<file path="src/rtl/imem_loader_if.sv">
// Byte-stream handshake and instruction-memory write port of imem_loader.
interface imem_loader_if #(
    parameter int unsigned ADDR_W = 10
);
    logic [7:0]        RxData;
    logic              RxValid;
    logic              RxReady;
    logic              ImWrEn;
    logic [ADDR_W-1:0] ImWrAddr;
    logic [31:0]       ImWrData;

    modport master (
        output RxData, RxValid,
        input  RxReady, ImWrEn, ImWrAddr, ImWrData
    );

    modport slave (
        input  RxData, RxValid,
        output RxReady, ImWrEn, ImWrAddr, ImWrData
    );
endinterface

</file>
<file path="src/rtl/imem_loader.sv">
// Boot loader: byte frame (16-bit count + big-endian words) into instruction memory.
// Optional trailing XOR checksum byte when IMEM_LOADER_CHECKSUM_EN is defined.
module imem_loader #(
    parameter int unsigned ADDR_W    = 10,
    parameter int unsigned BASE_ADDR = 0,
    parameter int unsigned MAX_WORDS = 1024
) (
    input  logic         Clk,
    input  logic         Reset,
    imem_loader_if.slave bus,
    input  logic         Reload,
    output logic         CpuReset,
    output logic         Done,
    output logic         Error
);
    typedef enum logic [2:0] {
        StHdrHi,
        StHdrLo,
        StData,
`ifdef IMEM_LOADER_CHECKSUM_EN
        StChk,
`endif
        StRun,
        StErr
    } state_t;

    localparam logic [ADDR_W-1:0] BaseAddr = ADDR_W'(BASE_ADDR);
    localparam logic [16:0]       MaxWords = 17'(MAX_WORDS);
`ifdef IMEM_LOADER_CHECKSUM_EN
    localparam state_t StAfterData = StChk;
`else
    localparam state_t StAfterData = StRun;
`endif

    state_t            state;
    logic [15:0]       count;
    logic [15:0]       word_idx;
    logic [1:0]        byte_cnt;
    logic [23:0]       shift;
    logic              wr_en;
    logic [ADDR_W-1:0] wr_addr;
    logic [31:0]       wr_data;
    logic              rx_ready;
    logic              accept;
    logic [15:0]       hdr_count;

    assign rx_ready     = (state != StRun) && (state != StErr);
    assign accept       = bus.RxValid && rx_ready;
    assign hdr_count    = {count[15:8], bus.RxData};
    assign bus.RxReady  = rx_ready;
    assign bus.ImWrEn   = wr_en;
    assign bus.ImWrAddr = wr_addr;
    assign bus.ImWrData = wr_data;

`ifdef IMEM_LOADER_CHECKSUM_EN
    logic [7:0] csum;

    // Covers CNT_HI through the last data byte; CNT_HI restarts the accumulation.
    always_ff @(posedge Clk or posedge Reset) begin
        if (Reset) begin
            csum <= '0;
        end else if (state == StRun && Reload) begin
            csum <= '0;
        end else if (accept && state == StHdrHi) begin
            csum <= bus.RxData;
        end else if (accept && (state == StHdrLo || state == StData)) begin
            csum <= csum ^ bus.RxData;
        end
    end
`endif

    always_ff @(posedge Clk or posedge Reset) begin
        if (Reset) begin
            state    <= StHdrHi;
            count    <= '0;
            word_idx <= '0;
            byte_cnt <= '0;
            shift    <= '0;
            wr_en    <= 1'b0;
            wr_addr  <= BaseAddr;
            wr_data  <= '0;
            CpuReset <= 1'b1;
            Done     <= 1'b0;
            Error    <= 1'b0;
        end else begin
            wr_en <= 1'b0;
            case (state)
                StHdrHi: begin
                    if (accept) begin
                        count[15:8] <= bus.RxData;
                        state       <= StHdrLo;
                    end
                end
                StHdrLo: begin
                    if (accept) begin
                        count[7:0] <= bus.RxData;
                        if (hdr_count == 16'd0) begin
                            state <= StAfterData;
                        end else if ({1'b0, hdr_count} > MaxWords) begin
                            state <= StErr;
                            Error <= 1'b1;
                        end else begin
                            state <= StData;
                        end
                    end
                end
                StData: begin
                    if (accept) begin
                        if (byte_cnt == 2'd3) begin
                            wr_en    <= 1'b1;
                            wr_addr  <= BaseAddr + ADDR_W'(word_idx);
                            wr_data  <= {shift, bus.RxData};
                            word_idx <= word_idx + 16'd1;
                            byte_cnt <= 2'd0;
                            if (word_idx == count - 16'd1) state <= StAfterData;
                        end else begin
                            shift    <= {shift[15:0], bus.RxData};
                            byte_cnt <= byte_cnt + 2'd1;
                        end
                    end
                end
`ifdef IMEM_LOADER_CHECKSUM_EN
                StChk: begin
                    if (accept) begin
                        if (bus.RxData == csum) begin
                            state <= StRun;
                        end else begin
                            state <= StErr;
                            Error <= 1'b1;
                        end
                    end
                end
`endif
                StRun: begin
                    // Release lags RUN entry by one edge so the last write lands first.
                    if (Reload) begin
                        state    <= StHdrHi;
                        count    <= '0;
                        word_idx <= '0;
                        byte_cnt <= '0;
                        wr_addr  <= BaseAddr;
                        CpuReset <= 1'b1;
                        Done     <= 1'b0;
                    end else begin
                        CpuReset <= 1'b0;
                        Done     <= 1'b1;
                    end
                end
                StErr: begin
                    Error    <= 1'b1;
                    CpuReset <= 1'b1;
                end
                default: state <= StHdrHi;
            endcase
        end
    end
endmodule
</file>
<file path="src/flat_wrapper.sv">
// flat-port wrapper written by rule: the top's interface ports become plain ports
module imem_loader_flat 
#(
    parameter int unsigned ADDR_W    = 10,
    parameter int unsigned BASE_ADDR = 0,
    parameter int unsigned MAX_WORDS = 1024
)
  (Clk, Reset, Reload, CpuReset, Done, Error, bus_RxData, bus_RxValid, bus_RxReady, bus_ImWrEn, bus_ImWrAddr, bus_ImWrData);
  imem_loader_if #(.ADDR_W(ADDR_W)) bus_i ();
  input  logic Clk;
  input  logic Reset;
  input  logic Reload;
  output logic CpuReset;
  output logic Done;
  output logic Error;
  input wire logic [$bits(bus_i.RxData)-1:0] bus_RxData;
  input wire logic [$bits(bus_i.RxValid)-1:0] bus_RxValid;
  output wire logic [$bits(bus_i.RxReady)-1:0] bus_RxReady;
  output wire logic [$bits(bus_i.ImWrEn)-1:0] bus_ImWrEn;
  output wire logic [$bits(bus_i.ImWrAddr)-1:0] bus_ImWrAddr;
  output wire logic [$bits(bus_i.ImWrData)-1:0] bus_ImWrData;
  assign bus_i.RxData = bus_RxData;
  assign bus_i.RxValid = bus_RxValid;
  assign bus_RxReady = bus_i.RxReady;
  assign bus_ImWrEn = bus_i.ImWrEn;
  assign bus_ImWrAddr = bus_i.ImWrAddr;
  assign bus_ImWrData = bus_i.ImWrData;
  imem_loader #(.ADDR_W(ADDR_W), .BASE_ADDR(BASE_ADDR), .MAX_WORDS(MAX_WORDS)) u_core (.Clk(Clk), .Reset(Reset), .bus(bus_i), .Reload(Reload), .CpuReset(CpuReset), .Done(Done), .Error(Error));
endmodule
</file>
<file path="config.mk">
export PLATFORM = ihp-sg13g2
export DESIGN_NAME = imem_loader_flat
export DESIGN_NICKNAME = d
export VERILOG_FILES = /design/src/rtl/imem_loader_if.sv /design/src/rtl/imem_loader.sv /design/src/flat_wrapper.sv
export SDC_FILE = /design/constraint.sdc
export NUM_CORES = 1
export LEC_CHECK = 0
export BUFFER_PORTS_ARGS = -buffer_cell sg13g2_buf_2
export CAP_MARGIN = 20
export CELL_PAD_IN_SITES_DETAIL_PLACEMENT = 2
export CELL_PAD_IN_SITES_GLOBAL_PLACEMENT = 2
export CORE_ASPECT_RATIO = 1.5
export CORE_UTILIZATION = 41
export CTS_CLUSTER_DIAMETER = 30
export DETAILED_ROUTE_END_ITERATION = 8
export PLACE_DENSITY_LB_ADDON = 0.1
export SYNTH_ARGS = -nofsm -noshare
export SYNTH_HDL_FRONTEND = slang
export SYNTH_SLANG_ARGS = --single-unit
</file>
<file path="constraint.sdc">
create_clock -name Clk -period 3.2 [get_ports Clk]
set_input_delay 0.64 -clock Clk [delete_from_list [all_inputs] [get_ports Clk]]
set_output_delay 0.64 -clock Clk [all_outputs]
set_load 0.1 [all_outputs]
</file>
After elaboration in Yosys (flattened, before gate mapping)
Cells that the tools add are included.
Word-level totals
  flip-flop bits (word level): 107
  input bits: 12
  output and inout port bits: 47
  word-level logic and storage cells: 85
Cells by class
  add/subtract/negate cells: 3
  magnitude comparators: 1
  eq/ne operators: 16
  mux-type cells: 34
  bitwise logic cells: 2
  reductions and logical operators: 17
Operators by type and width (number)
  16-bit 2-to-1 mux: 3
  16-bit case mux with 2 select lines: 1
  8-bit case mux with 2 select lines: 2
  10-bit 2-to-1 mux: 3
  3-bit 2-to-1 mux: 8
  10-bit case mux with 2 select lines: 1
  16-bit by 1-bit adder with 16-bit output, second input constant: 1
  16-bit == test: 1
  16-bit by 11-bit greater-than comparator with 1-bit output, second input constant: 1
  16-bit zero test: 1
  16-bit by 1-bit subtractor with 16-bit output, second input constant: 1
  3-bit case mux with 5 select lines: 1
  3-bit AND reduction: 5
  2-bit by 1-bit != test with 1-bit output, second input constant: 6
  2-bit nonzero test: 5
  1-bit 2-to-1 mux: 8
  8-bit 2-to-1 mux: 1
  4-bit AND reduction: 2
  7-bit AND reduction: 1
  3-bit by 2-bit == test with 1-bit output, second input constant: 2
  2-bit 2-to-1 mux: 3
  2-bit != test, second input constant: 2
  1-bit case mux with 2 select lines: 2
  2-bit case mux with 2 select lines: 1
  other kinds (9): 11

Longest topological paths before layout
Gate-level depths: netlist (run 1).
  depth in word-level cells: 6
  gate-level depth with buffers: 8
  depth with buffers taken out: 6

Least setup slack after synthesis (run 1)
Ideal clock, no wire load.
  kind: reg2out
  start point: reg u_core.state[0]
  end point: out bus_RxReady
  data arrival time: 1.119 ns
  data required time: 2.560 ns
  setup slack: 1.441 ns
  stages on the path, launching flop included: 5
  path buffers: 1
  cells stage by stage: dfrbpq_1 > buf_1 > inv_2 > nor2_1 > a21oi_1
Between the ends
  longest elaborated chain between the ends: 2
  elaborated cells on any way between the ends: 3
  those cells by class: 2 x eq/ne; 1 x reduce/logical
RTL lines
  start: declaration: line imem_loader.sv:35  | state_t state;
  start signal: assignment: line imem_loader.sv:74  | state <= StHdrHi;
  start signal: assignment: line imem_loader.sv:91  | state <= StHdrLo;
  start signal: assignment: line imem_loader.sv:98  | state <= StAfterData;
  3-bit by 2-bit != test with 1-bit output or 3-bit != test (tied branches): line imem_loader.sv:47  | assign rx_ready = (state != StRun) && (state != StErr);
  1-bit logical AND (*): line imem_loader.sv:47
  end: declaration: line flat_wrapper.sv:18  | output wire logic [$bits(bus_i.RxReady)-1:0] bus_RxReady;
Every way passes the cells marked *; elsewhere a longest branch is shown, timed or not.

Final worst setup path (run 1)
Same ends and word-level chain as after synthesis.

==> results.yml, run 1 <==
worst_setup_path:
  cp_slowest_cell: "dfrbpq_1"
  timing.reg2reg.setup_slack_ps: 1540
  required_ps: 2560
  startpoint_types: "register"
  reg2regPathDepth: 8
  critPathMaxFanout: 8
  regToRegEndpoint: "u_core.bus.ImWrData[8]$_DFFE_PP0P_"
  worst_path_largest_cell_delay_ps: 290
  timing.setup.critical_path_class: "reg -> out"
  critPathCaptureType: "output pin"
  critical_path.reg2reg.startpoint: "u_core.state[0]$_DFFE_PP0P_"
  worstPathCellList: "inv_2 > nor2_1 > a21oi_1 > buf_2"
  critPathArrivalTime_ps: 1290
sta:
  rsz0062_at_grt: "no"
  worst_slew_pin_slew_ps: 368
  clock-skew-final_ps: 13.4
  setup_total_negative_slack_ps: 0
  post-route-period-util_pct: 60.4
  finalWorstSetupSlack_ps: 1270
  worst_slew_margin_rel_pct: 85.3
  clock.fmax_ghz: 0.517
  final-hold-violation-count: 0
  layout_min_cycle_time_ps: 1930
  drv_slew: 0
  pins_over_their_fanout_limit: 1
  setup_violations: 0
finish:
  finalNonFillerCells: 550
  core_occupancy_in_the_finished_layout_pct: 47.2
  mostFrequentLayoutCell: "dfrbpq_1"
  num-fill-cells: 1353
  area.growth.synth_to_final_pct: 12.8
  finish.net_count: 559
  insertedDiodeCount: 0
  post_route_cells_drive_above_1_share_pct: 15.8
  most-common-layout-cells: "107 x dfrbpq_1, 60 x mux2_1, 58 x buf_2"
logic_synthesis:
  synth_area_leader_cell: "dfrbpq_1"
  synth_seq_cells: 107
  synth.cell_area_sq_um: 9250
  synthesis.instances: 463
  yosysWarningCount: 1
  synthesized_nets: 475
  synth.top_cells.by_area: "dfrbpq_1 57%, mux2_1 12%, o21ai_1 4.3%"
  synth.top_cell.area_share_pct: 56.7
  syn-mean-instance-area_sq_um: 20.0
  synth_seq_area_share_pct: 56.7
  post_synth_num_cell_types: 36
  dominantRegCellSynth: "dfrbpq_1"
drt:
  dr_total_vias: 3593
  detail_route.drc_violations: 0
  detail_route.first_pass.iterations: 4
  ant_nets: 0
  vias_per_cell: 6.53
  dr.first_iter.drc_count: 137
  wirelength_microns: 18300
  routedWlPerCell_microns: 33.2
cts:
  tritoncts.num_buffers: 17
  clock_tree.root_cell: "buf_8"
  tritoncts: "done"
  clockBufferDepth: 2
  post_cts_repair_setup_buffers: 0
  holdBufCountCts: 0
  numClockSinks: 107
  cts-htree-levels: 4
  insertion_delay_ps: 300
  clk_pin_slew_worst_paths_ps: 30
  cts_repair_resize_count: 0
global_route:
  grt_pass1_wl_microns: 28500
  overflow: 0
  pin_count_of_the_biggest_net_entering_global_routing: 17
  via_count_of_the_first_global_routing_pass: 3899
  antenna_found_initial: 0
  globalRouteTotalUtil_pct: 7.38
worst_hold_path:
  timing.hold.worst_endpoint: "u_core.CpuReset$_DFFE_PP1P_"
  hp-class: "reg -> reg"
  worst_hold_startpoint: "u_core.CpuReset$_DFFE_PP1P_"
  hold_depth: 2
pwr:
  netSwitchingFraction_pct: 33.7
  power.clock.fraction_pct: 19.9
  total_switching_power_mw: 1.93
  seq_power_share_pct: 48.9
  power_density_nw_per_um2: 550
  power.ir.vdd_worst_uv: 9060
  post-layout-total-power_mw: 5.74
  power.share.combinational_pct: 31.2
  power.leakage_nw: 782
  p_int_mw: 3.80
placed_design:
  routabilityCongestion: 0.468
  dp_slack_ps: 1150
  place.port_buffers: 58
  place_inst: 528
  half_perimeter_wire_length_after_placement_microns: 14200
floorplanning:
  die-width_microns: 158
  die_area_sq_um: 34500
  floorplan.initialDensity_pct: 41.8
  floorplan.tapcells: 0
  rows: 48
  boundaryPins: 59
  fp.coreArea_sq_um: 22100
  die_h_microns: 219
status:
  failed_checks: "fanout limit"
  outcome: "finished, violations left"
job:
  timing.max_cap.violations: 0
[stage by stage]
stage,hold slack [ps],area [sq um]
2_1_floorplan,263,9250
3_5_place_dp,287,9660
6_report,293,10400
3_3_place_gp,280,9660
5_1_grt,300,10400
4_1_cts,300,10400
[registers in the layout (all words and copies together) (netlist names)]
register,flops
u_core.bus.ImWrData,32
u_core.shift,24
u_core.count,16
u_core.word_idx,16
u_core.bus.ImWrAddr,10
u_core.state,3
u_core.byte_cnt,2
u_core.CpuReset,1
u_core.Done,1
u_core.Error,1
u_core.bus.ImWrEn,1
[power by group through the flow]
stage               clock [mW]  combinational [mW]  sequential (mW)
floorplan                    0               0.805             3.46
global placement             0                1.75             2.81
detailed placement           0                1.80             2.83
CTS                       1.16                1.81             2.82
global route              1.21                1.90             2.87
finish                    1.14                1.79             2.81
[cell families (layout without fill, tap and decap cells)]
group / after synthesis / in the layout / synth area share (%)
muxes: 61 / 61 / 12.0
AOI/OAI and AO/OA: 63 / 63 / 6.53
DFF: 107 / 107 / 56.7
and+or+nand+nor: 153 / 153 / 15.1
xor gates and xnor gates: 26 / 26 / 4.08
buffers and inverters: 53 / 140 / 5.69
[worst max path at each step]
stage | start | endpoint | slack, ps | cells past startpoint
4_1_cts | u_core.state[0]$_DFFE_PP0P_ | bus_RxReady | 1250 | 4
3_3_place_gp | bus_RxValid | u_core.bus.ImWrAddr[1]$_DFFE_PP0P_ | 1250 | 9
2_1_floorplan | Reset | u_core.CpuReset$_DFFE_PP1P_ | 510 | 1
6_report | u_core.state[0]$_DFFE_PP0P_ | bus_RxReady | 1270 | 4
3_5_place_dp | bus_RxValid | u_core.bus.ImWrAddr[3]$_DFFE_PP0P_ | 1150 | 9
5_1_grt | u_core.state[0]$_DFFE_PP0P_ | bus_RxReady | 1180 | 4
[cell usage after synthesis, drive strengths merged, types with 6 or more instances]
library cell / number
inv: 20
o21ai: 44
nand2: 49
xnor2: 14
nand2b: 8
nor2: 26
nor4: 11
xor2: 12
mux2: 61
a21oi: 9
dfrbpq: 107
buf: 33
nor3: 12
nand3: 25
a21o: 6
[layout make-up]
class / count / area (sq um) / share of cell area (%)
sequential: 107 / 5240 / 50.2
clock buffer: 17 / 749 / 7.18
timing repair buffer: 98 / 816 / 7.82
inverter: 20 / 116 / 1.11
multi-input combinational: 303 / 3480 / 33.4
clock inverter: 5 / 27.2 / 0.261
[metal layers]
metal / GRT usage (%) / routed length (microns)
Metal4: 0.140 / 615
Metal5: 0 / 0
Metal2: 20.2 / 10700
Metal3: 10.1 / 6990
[critical path: cells and delay by family (launching register included)]
family / cells / cell delay, ps
AND/OR/NAND/NOR: 1 / 250
flip-flops: 1 / 290
buffers and inverters: 2 / 340
AO/OA/AOI/OAI: 1 / 130
Note: power is estimated with default switching activity, not from simulation.
==> run 2: changes to the inputs <==
- CORE_UTILIZATION: 41 -> 37
- clock period: 3.2 -> 1.65 ns (I/O delays scaled with it)
==> run 2 against run 1 <==
Compared with the run above:
- the run still ends with fanout limit unresolved
- total power grew 95%
- clock skew shrank 5.2 ps
- first-iteration DRC count grew 19%
- clock-buffer cell count is the same
- final area grew 2.4%
- utilization shrank 3.2 points
- final cell count grew 3.1%
- sequential cell count is the same
- sequential share of layout area shrank 1.2 points
- via count shrank 0.50%
- hold slack lost 51 ps
- highest routed layer unchanged
==> results.yml, run 2 (same netlist as run 1, synthesis figures left out) <==
status:
  outcome: "finished, violations left"
  failed_checks: "fanout limit"
sta:
  clock.fmax_ghz: 0.682
  finalWorstSetupSlack_ps: 185
  post-route-period-util_pct: 88.8
  drv_slew: 0
  layout_min_cycle_time_ps: 1470
  clock-skew-final_ps: 8.17
  worst_slew_margin_rel_pct: 87.3
  worst_slew_pin_slew_ps: 319
  setup_total_negative_slack_ps: 0
  final-hold-violation-count: 0
  rsz0062_at_grt: "no"
  pins_over_their_fanout_limit: 1
  setup_violations: 0
drt:
  routedWlPerCell_microns: 32.2
  length_of_routed_wiring_on_metal2_microns: 10900
  vias_per_cell: 6.31
  wirelength_microns: 18200
  ant_nets: 0
  detail_route.first_pass.iterations: 4
  routed-wl-metal4_microns: 17
  detail_route.drc_violations: 0
  routed-wl-metal3_microns: 7350
  dr_total_vias: 3575
  dr.first_iter.drc_count: 163
pwr:
  power.ir.vdd_worst_uv: 9280
  power_density_nw_per_um2: 1050
  power.leakage_nw: 901
  post-layout-total-power_mw: 11.2
cts:
  holdBufCountCts: 0
  cts-htree-levels: 4
  numClockSinks: 107
  clockBufferDepth: 2
  insertion_delay_ps: 300
  tritoncts.num_buffers: 17
  clock_tree.root_cell: "buf_8"
  tritoncts: "done"
  clk_pin_slew_worst_paths_ps: 30
  post_cts_repair_setup_buffers: 0
floorplanning:
  floorplan.tapcells: 0
  fp.coreArea_sq_um: 24300
  floorplan.initialDensity_pct: 38.1
  die_h_microns: 229
  rows: 50
  die-width_microns: 164
  boundaryPins: 59
  die_area_sq_um: 37500
job:
  timing.max_cap.violations: 0
finish:
  multi_input_combinational_cell_area_sq_um: 3490
  finish.net_count: 576
  mostFrequentLayoutCell: "dfrbpq_1"
  num-fill-cells: 1552
  most-common-layout-cells: "106 x dfrbpq_1, 68 x buf_2, 60 x mux2_1"
  post_route_cells_drive_above_1_share_pct: 18.7
  seq_area_sq_um: 5240
  area.growth.synth_to_final_pct: 15.5
  finalNonFillerCells: 567
  insertedDiodeCount: 0
  core_occupancy_in_the_finished_layout_pct: 43.9
  largest_register_ff_count: 32
global_route:
  gr-usage-metal2_pct: 18.2
  via_count_of_the_first_global_routing_pass: 3995
  grt_pass1_wl_microns: 28600
  busiest_layer: "Metal2"
  overflow: 0
  globalRouteTotalUtil_pct: 6.83
  use_metal4_pct: 0
  pin_count_of_the_biggest_net_entering_global_routing: 17
  antenna_found_initial: 0
  globalRoutemetal3Util_pct: 9.93
worst_setup_path:
  worst_path_dominant_cell_family: "buffers and inverters"
  cp_slowest_cell: "dfrbpq_2"
  timing.setup.critical_path_class: "reg -> out"
  required_ps: 1320
  critPathMaxFanout: 7
  timing.reg2reg.setup_slack_ps: 210
  critPathArrivalTime_ps: 1140
  startpoint_types: "register"
  critical_path.n_buffers_inverters: 3
  worst_path_largest_cell_delay_ps: 220
  worstPathCellList: "buf_2 > inv_2 > nor2_2 > a21oi_1 > buf_8"
  critPathCaptureType: "output pin"
placed_design:
  dp_slack_ps: 118
  place_inst: 545
  routabilityCongestion: 0.472
  half_perimeter_wire_length_after_placement_microns: 14200
  place.port_buffers: 58
worst_hold_path:
  hp-class: "in -> reg"
==> run 2: cell count changes in the layout (fill, tap and decap cells not counted), sizes merged <==
cell	before	now
buf	115	132
==> run 2: area by class of cell <==
class / instances / area share [%]
Clock inverter: 5 / 0.255
Multi-Input combinational cell: 303 / 32.6
Sequential cell: 107 / 49.1
Inverter: 20 / 1.10
Clock buffer: 17 / 7.01
Timing Repair Buffer: 115 / 9.92
==> run 2: worst reg2reg max path: stages (launching register included) <==
cell      delay [ps]
dfrbpq_1         240
nor4_2           290
nand3_1          200
or4_1            220
o21ai_1           50
nand4_1          130
a221oi_1         170
==> run 2: worst paths after layout <==
path / end / from / cells past startpoint
setup / recovery: bus_RxReady / u_core.state[0]$_DFFE_PP0P_ / 5
hold / removal: u_core.CpuReset$_DFFE_PP1P_ / Reload / 2
setup reg to reg: u_core.state[0]$_DFFE_PP0P_ / u_core.count[0]$_DFFE_PP0P_ / 6
hold reg to reg: u_core.Done$_DFFE_PP0P_ / u_core.Done$_DFFE_PP0P_ / 2
max in group asynchronous: u_core.bus.ImWrAddr[5]$_DFFE_PP0P_ / Reset / 4
min in group asynchronous: u_core.shift[6]$_DFFE_PP0P_ / Reset / 2
==> run 2: power breakdown <==
group	switching (mW)	internal, mW
sequential	0.508	4.90
combinational	2.50	1.07
clock	0.746	1.46
==> run 2: layer usage <==
layer | share of wire, % | up-vias
Metal1 | - | 1883
Metal2 | 60 | 1686
Metal3 | 40 | 6
Metal4 | 0.093 | 0
Metal5 | 0 | -
==> run 2: repair_timing <==
item | 4_1_cts | 5_1_grt
gates resized for setup | 1 | 3
setup endpoints to repair | 1 | 1
gates cloned | 0 | 0
==> run 2: per-stage QoR <==
step           hold WS [ps]  cell area, sq um
2_1_floorplan           263              9250
3_3_place_gp            274              9890
3_5_place_dp            290              9890
4_1_cts                 229             10700
5_1_grt                 234             10700
6_report                241             10700
